### config.mk
export PLATFORM = ihp-sg13g2
export DESIGN_NAME = f_accum_pool_flat
export DESIGN_NICKNAME = d
export VERILOG_FILES = /design/src/rtl/f_accum_pool_if.sv /design/src/rtl/f_accum_pool.sv /design/src/flat_wrapper.sv
export SDC_FILE = /design/constraint.sdc
export NUM_CORES = 1
export LEC_CHECK = 0
export CAP_MARGIN = 20
export CORE_ASPECT_RATIO = 0.8
export CORE_UTILIZATION = 40
export DETAILED_ROUTE_END_ITERATION = 12
export DONT_BUFFER_PORTS = 1
export PLACE_DENSITY_LB_ADDON = 0.3
export SYNTH_ARGS = -nofsm -noshare
export SYNTH_HDL_FRONTEND = slang
export SYNTH_SLANG_ARGS = --single-unit
### constraint.sdc
create_clock -name clk -period 3.78 [get_ports clk]
set_input_delay 0.189 -clock clk [delete_from_list [all_inputs] [get_ports clk]]
set_output_delay 0.189 -clock clk [all_outputs]
set_load 0.02 [all_outputs]
### src/rtl/f_accum_pool_if.sv
// Pooling accumulator bus: configuration/sample inputs and per-window result outputs.
// No backpressure: results are single-cycle pulses, the producer is throttled only by running.
interface f_accum_pool_if #(
  parameter int DATA_W   = 32,
  parameter int DELAY_W  = 7,
  parameter int CHANNELS = 4
);
  localparam int CH_W = (CHANNELS > 1) ? $clog2(CHANNELS) : 1;

  logic               run;
  logic               running;
  logic [DELAY_W-1:0] delay0;
  logic [DELAY_W-1:0] strideMinusOne;
  logic               mode;
  logic [DATA_W-1:0]  in0;
  logic [DATA_W-1:0]  out0;
  logic [DELAY_W-1:0] outIdx;
  logic [CH_W-1:0]    outCh;
  logic               outValid;

  modport master (
    output run, running, delay0, strideMinusOne, mode, in0,
    input  out0, outIdx, outCh, outValid
  );

  modport slave (
    input  run, running, delay0, strideMinusOne, mode, in0,
    output out0, outIdx, outCh, outValid
  );
endinterface

### src/rtl/f_accum_pool.sv
// Interleaved per-channel float max/min pooling with argmax index; result 1 cycle after each sample.
// No backpressure: running stalls everything, outValid pulses when a channel's window completes.
module f_accum_pool #(
  parameter int DATA_W   = 32,
  parameter int DELAY_W  = 7,
  parameter int CHANNELS = 4
) (
  input logic           clk,
  input logic           rst,
  f_accum_pool_if.slave bus
);
  localparam int CH_W = (CHANNELS > 1) ? $clog2(CHANNELS) : 1;
  localparam int NCH  = 1 << CH_W;

  typedef enum logic [1:0] {IDLE, DELAY, ACCUM} state_t;

  state_t             state, state_nxt;
  logic [DELAY_W-1:0] dcnt;
  logic [CH_W-1:0]    ch;
  logic [DELAY_W-1:0] pos;
  logic               mode_q;
  logic [DATA_W-1:0]  best [NCH];
  logic [DELAY_W-1:0] idx  [NCH];
  logic               accept, dec;
  logic [DATA_W-1:0]  new_best;
  logic [DELAY_W-1:0] new_idx;

  // Strict "a above b" in max ordering on raw sign-magnitude bits (+0 above -0, NaN unspecial).
  function automatic logic max_gt(input logic [DATA_W-1:0] a, input logic [DATA_W-1:0] b);
    logic [DATA_W-2:0] ma, mb;
    ma = a[DATA_W-2:0];
    mb = b[DATA_W-2:0];
    if (a[DATA_W-1] != b[DATA_W-1])
      return !a[DATA_W-1];
    else if (!a[DATA_W-1])
      return ma > mb;
    else
      return ma < mb;
  endfunction

  always_ff @(posedge clk or posedge rst) begin
    if (rst) state <= IDLE;
    else     state <= state_nxt;
  end

  always_comb begin
    state_nxt = state;
    accept    = 1'b0;
    dec       = 1'b0;
    case (state)
      IDLE:  ;
      DELAY: if (bus.running) begin
        dec = 1'b1;
        if (dcnt == DELAY_W'(1)) state_nxt = ACCUM;
      end
      ACCUM: accept = bus.running;
      default: state_nxt = IDLE;
    endcase
    // A run pulse wins over a concurrent sample, which is dropped.
    if (bus.run) begin
      accept    = 1'b0;
      dec       = 1'b0;
      state_nxt = (bus.delay0 != '0) ? DELAY : ACCUM;
    end
  end

  always_comb begin
    new_best = best[ch];
    new_idx  = idx[ch];
    if (pos == '0) begin
      new_best = bus.in0;
      new_idx  = '0;
    end else if (mode_q ? max_gt(best[ch], bus.in0) : max_gt(bus.in0, best[ch])) begin
      new_best = bus.in0;
      new_idx  = pos;
    end
  end

  always_ff @(posedge clk or posedge rst) begin
    if (rst) begin
      dcnt         <= '0;
      ch           <= '0;
      pos          <= '0;
      mode_q       <= 1'b0;
      bus.out0     <= '0;
      bus.outIdx   <= '0;
      bus.outCh    <= '0;
      bus.outValid <= 1'b0;
      for (int i = 0; i < NCH; i++) begin
        best[i] <= '0;
        idx[i]  <= '0;
      end
    end else if (bus.run) begin
      dcnt         <= bus.delay0;
      ch           <= '0;
      pos          <= '0;
      mode_q       <= bus.mode;
      bus.outValid <= 1'b0;
    end else begin
      bus.outValid <= 1'b0;
      if (dec) dcnt <= dcnt - DELAY_W'(1);
      if (accept) begin
        best[ch]     <= new_best;
        idx[ch]      <= new_idx;
        bus.out0     <= new_best;
        bus.outIdx   <= new_idx;
        bus.outCh    <= ch;
        bus.outValid <= (pos == bus.strideMinusOne);
        if (ch == CH_W'(CHANNELS - 1)) begin
          ch  <= '0;
          pos <= (pos == bus.strideMinusOne) ? '0 : pos + DELAY_W'(1);
        end else begin
          ch <= ch + CH_W'(1);
        end
      end
    end
  end
endmodule

### src/flat_wrapper.sv
// flat-port wrapper written by rule: the top's interface ports become plain ports
module f_accum_pool_flat 
#(
  parameter int DATA_W   = 32,
  parameter int DELAY_W  = 7,
  parameter int CHANNELS = 4
)
  (clk, rst, bus_run, bus_running, bus_delay0, bus_strideMinusOne, bus_mode, bus_in0, bus_out0, bus_outIdx, bus_outCh, bus_outValid);
  f_accum_pool_if #(.DATA_W(DATA_W), .DELAY_W(DELAY_W), .CHANNELS(CHANNELS)) bus_i ();
  input logic clk;
  input logic rst;
  input wire logic [$bits(bus_i.run)-1:0] bus_run;
  input wire logic [$bits(bus_i.running)-1:0] bus_running;
  input wire logic [$bits(bus_i.delay0)-1:0] bus_delay0;
  input wire logic [$bits(bus_i.strideMinusOne)-1:0] bus_strideMinusOne;
  input wire logic [$bits(bus_i.mode)-1:0] bus_mode;
  input wire logic [$bits(bus_i.in0)-1:0] bus_in0;
  output wire logic [$bits(bus_i.out0)-1:0] bus_out0;
  output wire logic [$bits(bus_i.outIdx)-1:0] bus_outIdx;
  output wire logic [$bits(bus_i.outCh)-1:0] bus_outCh;
  output wire logic [$bits(bus_i.outValid)-1:0] bus_outValid;
  assign bus_i.run = bus_run;
  assign bus_i.running = bus_running;
  assign bus_i.delay0 = bus_delay0;
  assign bus_i.strideMinusOne = bus_strideMinusOne;
  assign bus_i.mode = bus_mode;
  assign bus_i.in0 = bus_in0;
  assign bus_out0 = bus_i.out0;
  assign bus_outIdx = bus_i.outIdx;
  assign bus_outCh = bus_i.outCh;
  assign bus_outValid = bus_i.outValid;
  f_accum_pool #(.DATA_W(DATA_W), .DELAY_W(DELAY_W), .CHANNELS(CHANNELS)) u_core (.clk(clk), .rst(rst), .bus(bus_i));
endmodule
Yosys cells after proc, flatten, opt, wreduce, memory -nomap -nowiden
Cells that the tools add are included.
{ "op_classes": {"muxes": 44, "n_addsub": 3, "eq_ne": 10, "n_reduce_logical": 13, "magnitude_cmp": 6, "n_bitwise": 2} }
{ "ops": {"columns": ["cell", "n"], "rows": [
  ["32-bit 2-to-1 mux", 5],
  ["128-bit bitwise mux", 1],
  ["7-bit 2-to-1 mux", 11],
  ["32-bit binary-select mux with 2-bit select", 1],
  ["32-bit demux with 2-bit select", 1],
  ["31-bit > comparator", 2],
  ["31-bit less-than comparator", 2],
  ["28-bit bitwise mux", 1],
  ["7-bit binary-select mux with 2-bit select", 1],
  ["7-bit demux with 2-bit select", 1],
  ["1-bit 2-to-1 mux", 14],
  ["2-bit 2-to-1 mux", 7],
  ["7-bit by 1-bit adder with 7-bit output, second input constant", 1],
  ["7-bit by 1-bit == test with 1-bit output, second input constant", 1],
  ["7-bit == test", 1],
  ["7-bit zero test", 1],
  ["7-bit nonzero test", 1],
  ["7-bit by 1-bit subtractor with 7-bit output, second input constant", 1],
  ["2-bit nonzero test", 3],
  ["2-bit == test, second input constant", 2],
  ["2-bit one-hot mux with 2 select lines", 1],
  ["2-bit AND reduction", 2],
  ["3-bit >= comparator, second input constant", 1],
  ["3-bit by 1-bit less-than comparator with 1-bit output, second input constant", 1],
  ["13 further kinds", 15]
]} }
{ "word_totals": {"input_bits": 51, "output_inout_bits": 42, "regBits": 217} }

Longest topological paths before layout
Gate-level depths: netlist of the first run.
{ "logic_depth": {"depth_word": 12, "depth_mapped": 18} }

Worst setup path after synthesis of the first run
OpenSTA, ideal clock, no wires.
{ "synth_timing": {"path_kind": "register to register", "start": "reg u_core.ch[0]", "end": "reg u_core.best[0] (netlist name)", "path_buffers": 6, "path_stages_with_launch": 17, "required_time_ps": 3653, "t_arrival_ps": 2012, "synth_period_minus_slack_ps": 2138, "path_slack_ps": 1642, "path_cell_list": "dfrbpq_1 > buf_8 > buf_16 > mux4_1 > a22oi_1 > and4_1 > and4_1 > and3_1 > buf_2 > nand4_1 > and4_1 > a22oi_1 > buf_8 > buf_16 > buf_16 > or3_1 > nand3_1"} }
{ "synth_between": {"elab_chain_len": 12, "elab_cells_between_ends": 26, "classes_between": "order compare (6); eq/ne (2); mux (15); bitwise (1); reduce/logical (2)"} }
{ "synth_rtl": {"columns": ["element", "line", "text"], "rows": [
  ["start: declaration", "f_accum_pool.sv:19", "logic [CH_W-1:0] ch;"],
  ["start signal: assignment", "f_accum_pool.sv:113", "ch <= ch + CH_W'(1);"],
  ["2-bit NOT with 3-bit output (implied by the code) *", "f_accum_pool.sv:68, f_accum_pool.sv:73, f_accum_pool.sv:103", null],
  ["32-bit binary-select mux with 2-bit select", "f_accum_pool.sv:68, f_accum_pool.sv:73", null],
  ["32-bit 2-to-1 mux (implied by the code) (2 in a row)", "f_accum_pool.sv:68, f_accum_pool.sv:73", null],
  ["31-bit > comparator or 31-bit less-than comparator (tied branches)", "f_accum_pool.sv:36, f_accum_pool.sv:38", null],
  ["1-bit 2-to-1 mux", "f_accum_pool.sv:35", "else if (!a[DATA_W-1])"],
  ["1-bit 2-to-1 mux", "f_accum_pool.sv:33", "if (a[DATA_W-1] != b[DATA_W-1])"],
  ["1-bit 2-to-1 mux", "f_accum_pool.sv:70", "if (pos == '0) begin"],
  ["1-bit 2-to-1 mux", "f_accum_pool.sv:73", "end else if (mode_q ? max_gt(best[ch], bus.in0) : max_gt(bus.in0, best[ch])) begin"],
  ["32-bit 2-to-1 mux", "f_accum_pool.sv:73", null],
  ["32-bit 2-to-1 mux", "f_accum_pool.sv:70", null],
  ["128-bit bitwise mux *", "f_accum_pool.sv:103", "best[ch] <= new_best;"],
  ["end signal: indexed assignment", "f_accum_pool.sv:103", null],
  ["end: declaration", "f_accum_pool.sv:22", "logic [DATA_W-1:0] best [NCH];"]
]} }
Mark *: on every way between the ends. The rest lies on a longest branch, timed or not. The select of a mux whose other input is x is not followed.
A chain may end at the register's enable or synchronous reset.

Final worst setup path of the first run
{ "layout_timing": {"start": "reg u_core.ch[0]", "end": "reg u_core.best[73] (netlist name)"} }
Same word-level chain as after synthesis.

==> impl_metrics.ini, run 1 <==
[status]
outcome = completed

[clock_network]
clkLatencyLatePin_ns = 0.26
cts_max_level = 2
cts_root_buf = buf_16
cts_resized = 0
cts_made_buffers = 33
cts_setup_buffers = 0
cts_tree = built
clk_path_buf_depth = 3
path_clk_slew_ns = 0.03
clock_sinks = 217

[timing]
maxSlewHeadroom = 0.692
drv_fanout = 0
holdWs_ns = 0.0348
setup_viol = 0
rsz0062_at_grt = no
setup_ws_ns = 0.393
worst_clock_skew_ns = 0.00947
tns_ns = 0
post-route-period-util = 0.896
final_max_slew_viol_count = 0
min_period_ns = 3.39
hold_viol_final = 0
worst_pin_slew_ns = 0.773
timing.fmax_mhz = 295

[power_and_ir_drop]
swShare = 0.236
p_clk_frac = 0.303
p_leak_nw = 2850
combPwrFrac = 0.162
p_total_mw = 6.75
pwr-share-seq = 0.535
intPower_mw = 5.16
p_switching_mw = 1.59
power.density_nw_per_um2 = 219
vdd_drop_max_v = 0.00905

[drt]
top_layer = Metal4
wire_per_inst_um = 30.8
vias = 15100
drt.antenna.violating_nets = 0
drtPass1Iterations = 4
wl_um = 69100
drcViolationCount = 0
drt_iter0_markers = 815
route.metal3.wl_um = 33300
vias_per_cell = 6.74
metal2_length_um = 33900
dr_wl_metal4_um = 1940

[finish]
finalInstanceArea_um2 = 30800
seq_area_um2 = 10600
final_common_cell = buf_1
nets = 2293
final_cells = 2242
mostFrequentLayoutCells = buf_1, nand2_1, nor2_1, o21ai_1, dfrbpq_1
num_antenna_cells = 0
drive_above_1_share = 0.0210
fin_util = 0.415
syn2layout_area_growth_pct = 1.68
multiInputGateArea_um2 = 16000
fillerInstances = 4681

[critical_path]
required_ns = 3.90
end_kind = flip-flop
path_max_fanout = 8
path_common_cell = buf_1
criticalPathCategory = reg2reg
startpoint_type = flip-flop
crit_slowest_cell = mux4_1
crit_path_max_incr_delay_ns = 0.39
worstPathArrival_ns = 3.51
cp_cell_sequence = buf_1, buf_1, mux4_1, nor2_1, o21ai_1, o21ai_1, o21ai_1, nand4_1, nand4_1, a221oi_1, buf_2, buf_1, buf_1, buf_1, or3_1, nand3_1
r2r_cells = 16

[run]
maxCapViolCount = 0

[synth]
yosysSeqAreaShare = 0.351
synth.avg_cell_area_um2 = 14.2
synth_area_leaders = dfrbpq_1, or3_1, nand2_1
synthCells = 2140
yosysTopAreaCellShare = 0.351
yosys_warnings = 1
synth_area_leader_cell = dfrbpq_1
synth.distinct_cells = 33
synth_seq_cells = 217
syn-cell-area_um2 = 30300
synth.net_count = 2191
synth_flop_cell = dfrbpq_1

[placed_design]
dpl-instance-area_um2 = 29200
gp_congestion = 0.496
io_buffers = 0
hpwl_um = 53200
place_inst = 2201
dp_slack_ns = 0.442

[grt]
grt.total_usage = 0.0913
antenna_found_initial = 0
grt_pass1_vias = 15000
grt_first_pass_wirelength_um = 106000
grt_max_degree = 16
overflow = 0

[floorplan]
dieHeight_um = 281
fp-row-count = 64
coreArea_um2 = 74300
start_util = 0.408
die_w_um = 343
die_area_um2 = 96400
tap_cells = 0
io_pins = 93

[hold_path]
whs_path_depth = 1
hp-class = in2reg
## per-layer routing
| metal | up-vias | track usage |
|---|---|---|
| Metal1 | 7699 | - |
| Metal2 | 7059 | 0.209 |
| Metal3 | 358 | 0.159 |
| Metal4 | 0 | 0.000737 |
| Metal5 | - | 0 |
## area by class of cell
class	count	area share
Timing Repair Buffer	327	0.0797
Clock buffer	34	0.0501
Clock inverter	1	0.000177
Inverter	37	0.00666
Sequential cell	217	0.345
Multi-Input combinational cell	1626	0.518
## Yosys cell counts, types with 10 or more instances
cell      count
buf_2        14
buf_8        31
a21oi_1     150
and2_1       83
dfrbpq_1    217
o21ai_1     222
a22oi_1      41
buf_1       160
inv_1        36
nand2_1     286
nand3_1     203
nor2b_1      41
or3_1       192
mux4_1       39
buf_4        33
nor3_1       10
nand2b_1     11
nor2_1      275
xnor2_1      23
buf_16       22
## flip-flops by register name, summed over array words and instances (netlist names)
register / cells
u_core.ch: 2
u_core.pos: 7
u_core.dcnt: 7
u_core.state: 2
u_core.bus.outValid: 1
u_core.idx: 28
u_core.bus.out0: 32
u_core.best: 128
u_core.mode_q: 1
u_core.bus.outIdx: 7
u_core.bus.outCh: 2
## final timing paths
kind	startpoint	end	slack (ns)
setup / recovery	u_core.ch[0]	u_core.best[73]	0.39
hold / removal	bus_run	u_core.dcnt[6]	0.03
setup reg to reg	u_core.ch[0]	u_core.best[73]	0.39
hold reg to reg	u_core.best[95]	u_core.best[95]	0.29
max in group asynchronous	rst	u_core.best[12]	2.50
min in group asynchronous	rst	u_core.bus.outCh[1]	0.17
## critical path: cells and delay by family, from the launching register on
| family | cells | cell delay, ns |
|---|---|---|
| compound gates | 4 | 0.66 |
| buf+inv | 6 | 1.32 |
| flops | 1 | 0.31 |
| mux | 1 | 0.39 |
| simple gates | 5 | 0.56 |
## power groups by stage
| stage | registers [mW] | logic, mW | clock network [mW] |
|---|---|---|---|
| 2_1_floorplan | 3.59 | 1.14 | 0 |
| 3_3_place_gp | 3.64 | 1.05 | 0 |
| 3_5_place_dp | 3.64 | 1.07 | 0 |
| 4_1_cts | 3.62 | 1.08 | 2.05 |
| 5_1_grt | 3.63 | 1.20 | 2.14 |
| 6_report | 3.61 | 1.10 | 2.04 |
## cells by family after synthesis
| logic type | count (synthesis) | synth area share |
|---|---|---|
| and+or+nand+nor | 1134 | 0.332 |
| AOI/OAI and AO/OA | 418 | 0.128 |
| buffers and inverters | 297 | 0.122 |
| DFF | 217 | 0.351 |
| muxes | 43 | 0.0514 |
| xor gates and xnor gates | 31 | 0.0149 |
## repair_timing
action	in CTS	in global routing
endpoints found under the setup margin	0	0
endpoints found under the hold margin	13	0
hold buffers	4	0
Note: power is estimated with default switching activity, not from simulation.
==> run 2: changes to the inputs <==
--- a/config.mk
+++ b/config.mk
@@ -7,10 +7,11 @@
 export LEC_CHECK = 0
 export CAP_MARGIN = 20
 export CORE_ASPECT_RATIO = 0.8
-export CORE_UTILIZATION = 40
+export CORE_UTILIZATION = 55
 export DETAILED_ROUTE_END_ITERATION = 12
 export DONT_BUFFER_PORTS = 1
 export PLACE_DENSITY_LB_ADDON = 0.3
+export SLEW_MARGIN = 20
 export SYNTH_ARGS = -nofsm -noshare
 export SYNTH_HDL_FRONTEND = slang
 export SYNTH_SLANG_ARGS = --single-unit
==> impl_metrics.ini, run 2 (synthesis results as in run 1) <==
[status]
outcome = completed

[grt]
grt_pass1_vias = 15300
grt_max_degree = 24
antenna_found_initial = 0
grt.total_usage = 0.114
overflow = 0
grt_first_pass_wirelength_um = 102000

[critical_path]
criticalPathCategory = reg2reg
startpoint_type = flip-flop
path_max_fanout = 8
end_kind = flip-flop
crit_path_max_incr_delay_ns = 0.39
crit_slowest_cell = mux4_1
cp_cell_sequence = buf_4, buf_1, mux4_1, nand3b_1, nand4_1, nand3_1, a21oi_1, nand2_1, nand4_1, a221oi_1, buf_2, buf_1, buf_1, buf_1, or3_1, nand3_1
path_common_cell = buf_1
required_ns = 3.95
worstPathArrival_ns = 3.41

[timing]
worst_pin_slew_ns = 0.702
holdWs_ns = 0.0232
min_period_ns = 3.24
drv_fanout = 0
final_max_slew_viol_count = 0
setup_viol = 0
timing.fmax_mhz = 309
hold_viol_final = 0
post-route-period-util = 0.857
rsz0062_at_grt = no
maxSlewHeadroom = 0.720
worst_clock_skew_ns = 0.0118
tns_ns = 0

[clock_network]
path_clk_slew_ns = 0.03
clock_sinks = 217
cts_tree = built
clk_path_buf_depth = 3
cts_made_buffers = 33
cts_max_level = 2
cts_root_buf = buf_8
clkLatencyLatePin_ns = 0.32
cts_resized = 0

[drt]
drtPass1Iterations = 5
vias = 15500
wl_um = 65300
wire_per_inst_um = 29.1
drcViolationCount = 0
drt_iter0_markers = 839
drt.antenna.violating_nets = 0
vias_per_cell = 6.88

[placed_design]
hpwl_um = 49700
place_inst = 2189
io_buffers = 0
dpl-instance-area_um2 = 29100
gp_congestion = 0.511

[power_and_ir_drop]
p_total_mw = 6.61
power.density_nw_per_um2 = 214
vdd_drop_max_v = 0.00569
p_leak_nw = 1620

[finish]
nets = 2298
syn2layout_area_growth_pct = 1.90
largest_reg_flops = 128
reg_top3 = u_core.best (128), u_core.bus.out0 (32), u_core.idx (28)
drive_above_1_share = 0.0245
regMostFlops = u_core.best
num_antenna_cells = 0
final_common_cell = buf_1
mostFrequentLayoutCells = buf_1, nand2_1, nor2_1, o21ai_1, dfrbpq_1
finalInstanceArea_um2 = 30900
final_cells = 2247

[hold_path]
hp-class = in2reg

[floorplan]
io_pins = 93
coreArea_um2 = 54500
fp-row-count = 55
start_util = 0.556
die_area_um2 = 72800
dieHeight_um = 245
tap_cells = 0
die_w_um = 297

[run]
maxCapViolCount = 0
==> run 2: cell count changes in the layout (fill, tap and decap cells not counted), sizes merged <==
cell / change
dlygate4sd3: +15
buf: -10
==> run 2: area by class of cell <==
class | count | area [um^2]
fill | 3054 | 23600
timing repair buffer | 332 | 2630
multi-input combinational | 1626 | 16000
clock buffer | 34 | 1430
clock inverter | 1 | 5.44
sequential | 217 | 10600
inverter | 37 | 205
==> run 2: final timing paths <==
check	startpoint	to	slack (ns)	cells after the start
max	u_core.ch[0]	u_core.bus.outIdx[6]	0.54	16
min	bus_in0[7]	u_core.bus.out0[7]	0.02	2
max reg2reg	u_core.ch[0]	u_core.bus.outIdx[6]	0.54	16
min reg2reg	u_core.best[63]	u_core.best[63]	0.29	2
max in group asynchronous	rst	u_core.best[43]	2.63	5
min in group asynchronous	rst	u_core.bus.outIdx[2]	0.09	1
==> run 2: what timing repair did <==
action | 4_1_cts | 5_1_grt
hold endpoints to repair | 24 | 2
hold buffers | 17 | 2
setup buffers | 0 | 0
==> run 2: through the flow <==
stage | util | setup slack [ns]
3_5_place_dp | 0.534 | 0.609
5_1_grt | 0.567 | 0.310
2_1_floorplan | - | 1.52
6_report | 0.567 | 0.541
3_3_place_gp | 0.534 | 0.617
4_1_cts | 0.566 | 0.566
==> run 2: layer usage <==
| metal | GRT usage | wire length (um) | vias up |
|---|---|---|---|
| Metal1 | - | - | 7690 |
| Metal2 | 0.258 | 31200 | 7298 |
| Metal3 | 0.197 | 31200 | 470 |
| Metal4 | 0.00536 | 2840 | 2 |
| Metal5 | 0 | 11 | - |
==> run 2: report_power, final <==
| group | internal, mW | total, mW | switching [mW] |
|---|---|---|---|
| sequential | 3.44 | 3.60 | 0.168 |
| combinational | 0.414 | 1.10 | 0.690 |
| clock | 1.21 | 1.91 | 0.700 |
| total | 5.06 | 6.61 | 1.56 |
==> run 2: worst max-delay path: cells and delay by family (launching register included) <==
family | cells | cell delay [ns]
AO/OA/AOI/OAI | 2 | 0.49
flip-flops | 1 | 0.22
buffers and inverters | 6 | 1.23
multiplexers | 1 | 0.39
AND/OR/NAND/NOR | 7 | 0.73
==> run 3: changes to the inputs <==
--- a/config.mk
+++ b/config.mk
@@ -6,8 +6,10 @@
 export NUM_CORES = 1
 export LEC_CHECK = 0
 export CAP_MARGIN = 20
+export CELL_PAD_IN_SITES_DETAIL_PLACEMENT = 1
+export CELL_PAD_IN_SITES_GLOBAL_PLACEMENT = 1
 export CORE_ASPECT_RATIO = 0.8
-export CORE_UTILIZATION = 55
+export CORE_UTILIZATION = 46
 export DETAILED_ROUTE_END_ITERATION = 12
 export DONT_BUFFER_PORTS = 1
 export PLACE_DENSITY_LB_ADDON = 0.3
==> impl_metrics.ini, run 3 (synthesis results as in run 1) <==
[status]
outcome = completed

[timing]
setup_ws_ns = 0.424
final_max_slew_viol_count = 0
timing.fmax_mhz = 298
rsz0062_at_grt = no
worst_pin_slew_ns = 0.781
setup_viol = 0
maxSlewHeadroom = 0.689
hold_viol_final = 0
tns_ns = 0
min_period_ns = 3.36
post-route-period-util = 0.888
holdWs_ns = 0.0444
worst_clock_skew_ns = 0.00945
drv_fanout = 0

[power_and_ir_drop]
pwr-share-seq = 0.533
p_clk_frac = 0.302
vdd_drop_max_v = 0.00561
combPwrFrac = 0.165
power.density_nw_per_um2 = 219
intPower_mw = 5.16
p_leak_nw = 2060
p_switching_mw = 1.60
swShare = 0.237

[finish]
largest_reg_flops = 128
fillerInstances = 4663
final_common_cell = buf_1
drive_above_1_share = 0.0281
num_antenna_cells = 0
syn2layout_area_growth_pct = 1.72
mostFrequentLayoutCells = buf_1, nand2_1, nor2_1, o21ai_1, dfrbpq_1
regMostFlops = u_core.best
nets = 2294
final_cells = 2243
finalInstanceArea_um2 = 30800
reg_top3 = u_core.best (128), u_core.bus.out0 (32), u_core.idx (28)

[floorplan]
dieHeight_um = 265
tap_cells = 0
die_area_um2 = 85200
fp-row-count = 60
coreArea_um2 = 65000
start_util = 0.466
io_pins = 93
die_w_um = 322

[drt]
wire_per_inst_um = 32.6
route.metal3.wl_um = 33200
wl_um = 73100
drtPass1Iterations = 5
metal2_length_um = 38100
vias_per_cell = 6.87
drt_iter0_markers = 774
vias = 15400
drcViolationCount = 0
dr_wl_metal4_um = 1770
drt.antenna.violating_nets = 0

[clock_network]
cts_max_level = 2
clk_path_buf_depth = 3
cts_root_buf = buf_16
cts_tree = built
clkLatencyLatePin_ns = 0.26
cts_made_buffers = 33
path_clk_slew_ns = 0.03
clock_sinks = 217

[grt]
grt_pass1_vias = 15900
overflow = 0
grt.total_usage = 0.111
grt_first_pass_wirelength_um = 113000
grt_max_degree = 14
antenna_found_initial = 0

[placed_design]
dpl-instance-area_um2 = 29200
hpwl_um = 56400
gp_congestion = 0.494
io_buffers = 0
place_inst = 2201
dp_slack_ns = 0.105

[critical_path]
reg2reg_from = u_core.ch[1]
startpoint_type = flip-flop
r2r_cells = 18
reg2reg_slack_ns = 0.42
r2r-end = u_core.best[78]
required_ns = 3.91
path_max_fanout = 8
crit_start = u_core.ch[1]
end_kind = flip-flop
criticalPathCategory = reg2reg
worstPathArrival_ns = 3.49

[hold_path]
min_to = u_core.dcnt[4]
whs_path_depth = 2
hp-start = bus_run
hp-class = in2reg

[run]
maxCapViolCount = 0
-- run 3: changes by cell type in the layout (fill, tap and decap cells not counted), sizes merged --
| cell | change |
|---|---|
| dlygate4sd3 | -15 |
| buf | +11 |
-- run 3: how the worst max path moves through the flow --
| stage | slack (ns) | end | cells after the start |
|---|---|---|---|
| global placement | 0.46 | u_core.idx[16] | 15 |
| global route | 0.13 | u_core.best[78] | 18 |
| CTS | 0.09 | u_core.best[69] | 16 |
| floorplan | 1.52 | u_core.best[0] | 1 |
| detailed placement | 0.10 | u_core.best[69] | 16 |
| finish | 0.42 | u_core.best[78] | 18 |
-- run 3: power by group through the flow --
stage	clock network, mW	registers (mW)	logic (mW)
4_1_cts	2.04	3.61	1.10
5_1_grt	2.13	3.62	1.23
2_1_floorplan	0	3.59	1.14
3_3_place_gp	0	3.63	1.05
6_report	2.04	3.60	1.12
3_5_place_dp	0	3.63	1.09
-- run 3: layout make-up --
type,count,area [um^2],share of cell area
Inverter,37,205,0.00665
Clock buffer,34,1540,0.0500
Timing Repair Buffer,328,2470,0.0801
Sequential cell,217,10600,0.345
Multi-Input combinational cell,1626,16000,0.518
Clock inverter,1,5.44,0.000177
-- run 3: metal layers --
metal,share of wire,track usage,vias to the layer above
Metal1,-,-,7687
Metal2,0.52,0.267,7467
Metal3,0.45,0.182,259
Metal4,0.024,0.00196,2
Metal5,0.000082,0,-
-- run 3: worst max-delay path: stages (launching register included) --
cell and delay, ns:
dfrbpq_1 0.35, buf_2 0.22, buf_2 0.21, buf_2 0.20, buf_1 0.16, mux4_1 0.23
nand3_1 0.08, nand4_1 0.14, nand3_1 0.08, a21oi_1 0.11, nand2_1 0.07, nand4_1 0.13
a221oi_1 0.27, buf_2 0.26, buf_1 0.12, buf_1 0.19, buf_1 0.19, or3_1 0.12
nand3_1 0.07
-- run 3: metrics by stage --
step / total power [mW] / util
floorplan: 4.74 / -
global placement: 4.68 / 0.449
detailed placement: 4.72 / 0.449
CTS: 6.75 / 0.474
global route: 6.98 / 0.474
finish: 6.76 / 0.474
-- run 3: repair_timing --
| action | in CTS | in global routing |
|---|---|---|
| hold endpoints to repair | 13 | 0 |
| resized for setup | 0 | 1 |
| hold buffers | 4 | 0 |
| setup endpoints to repair | 0 | 21 |
| setup buffers | 0 | 1 |
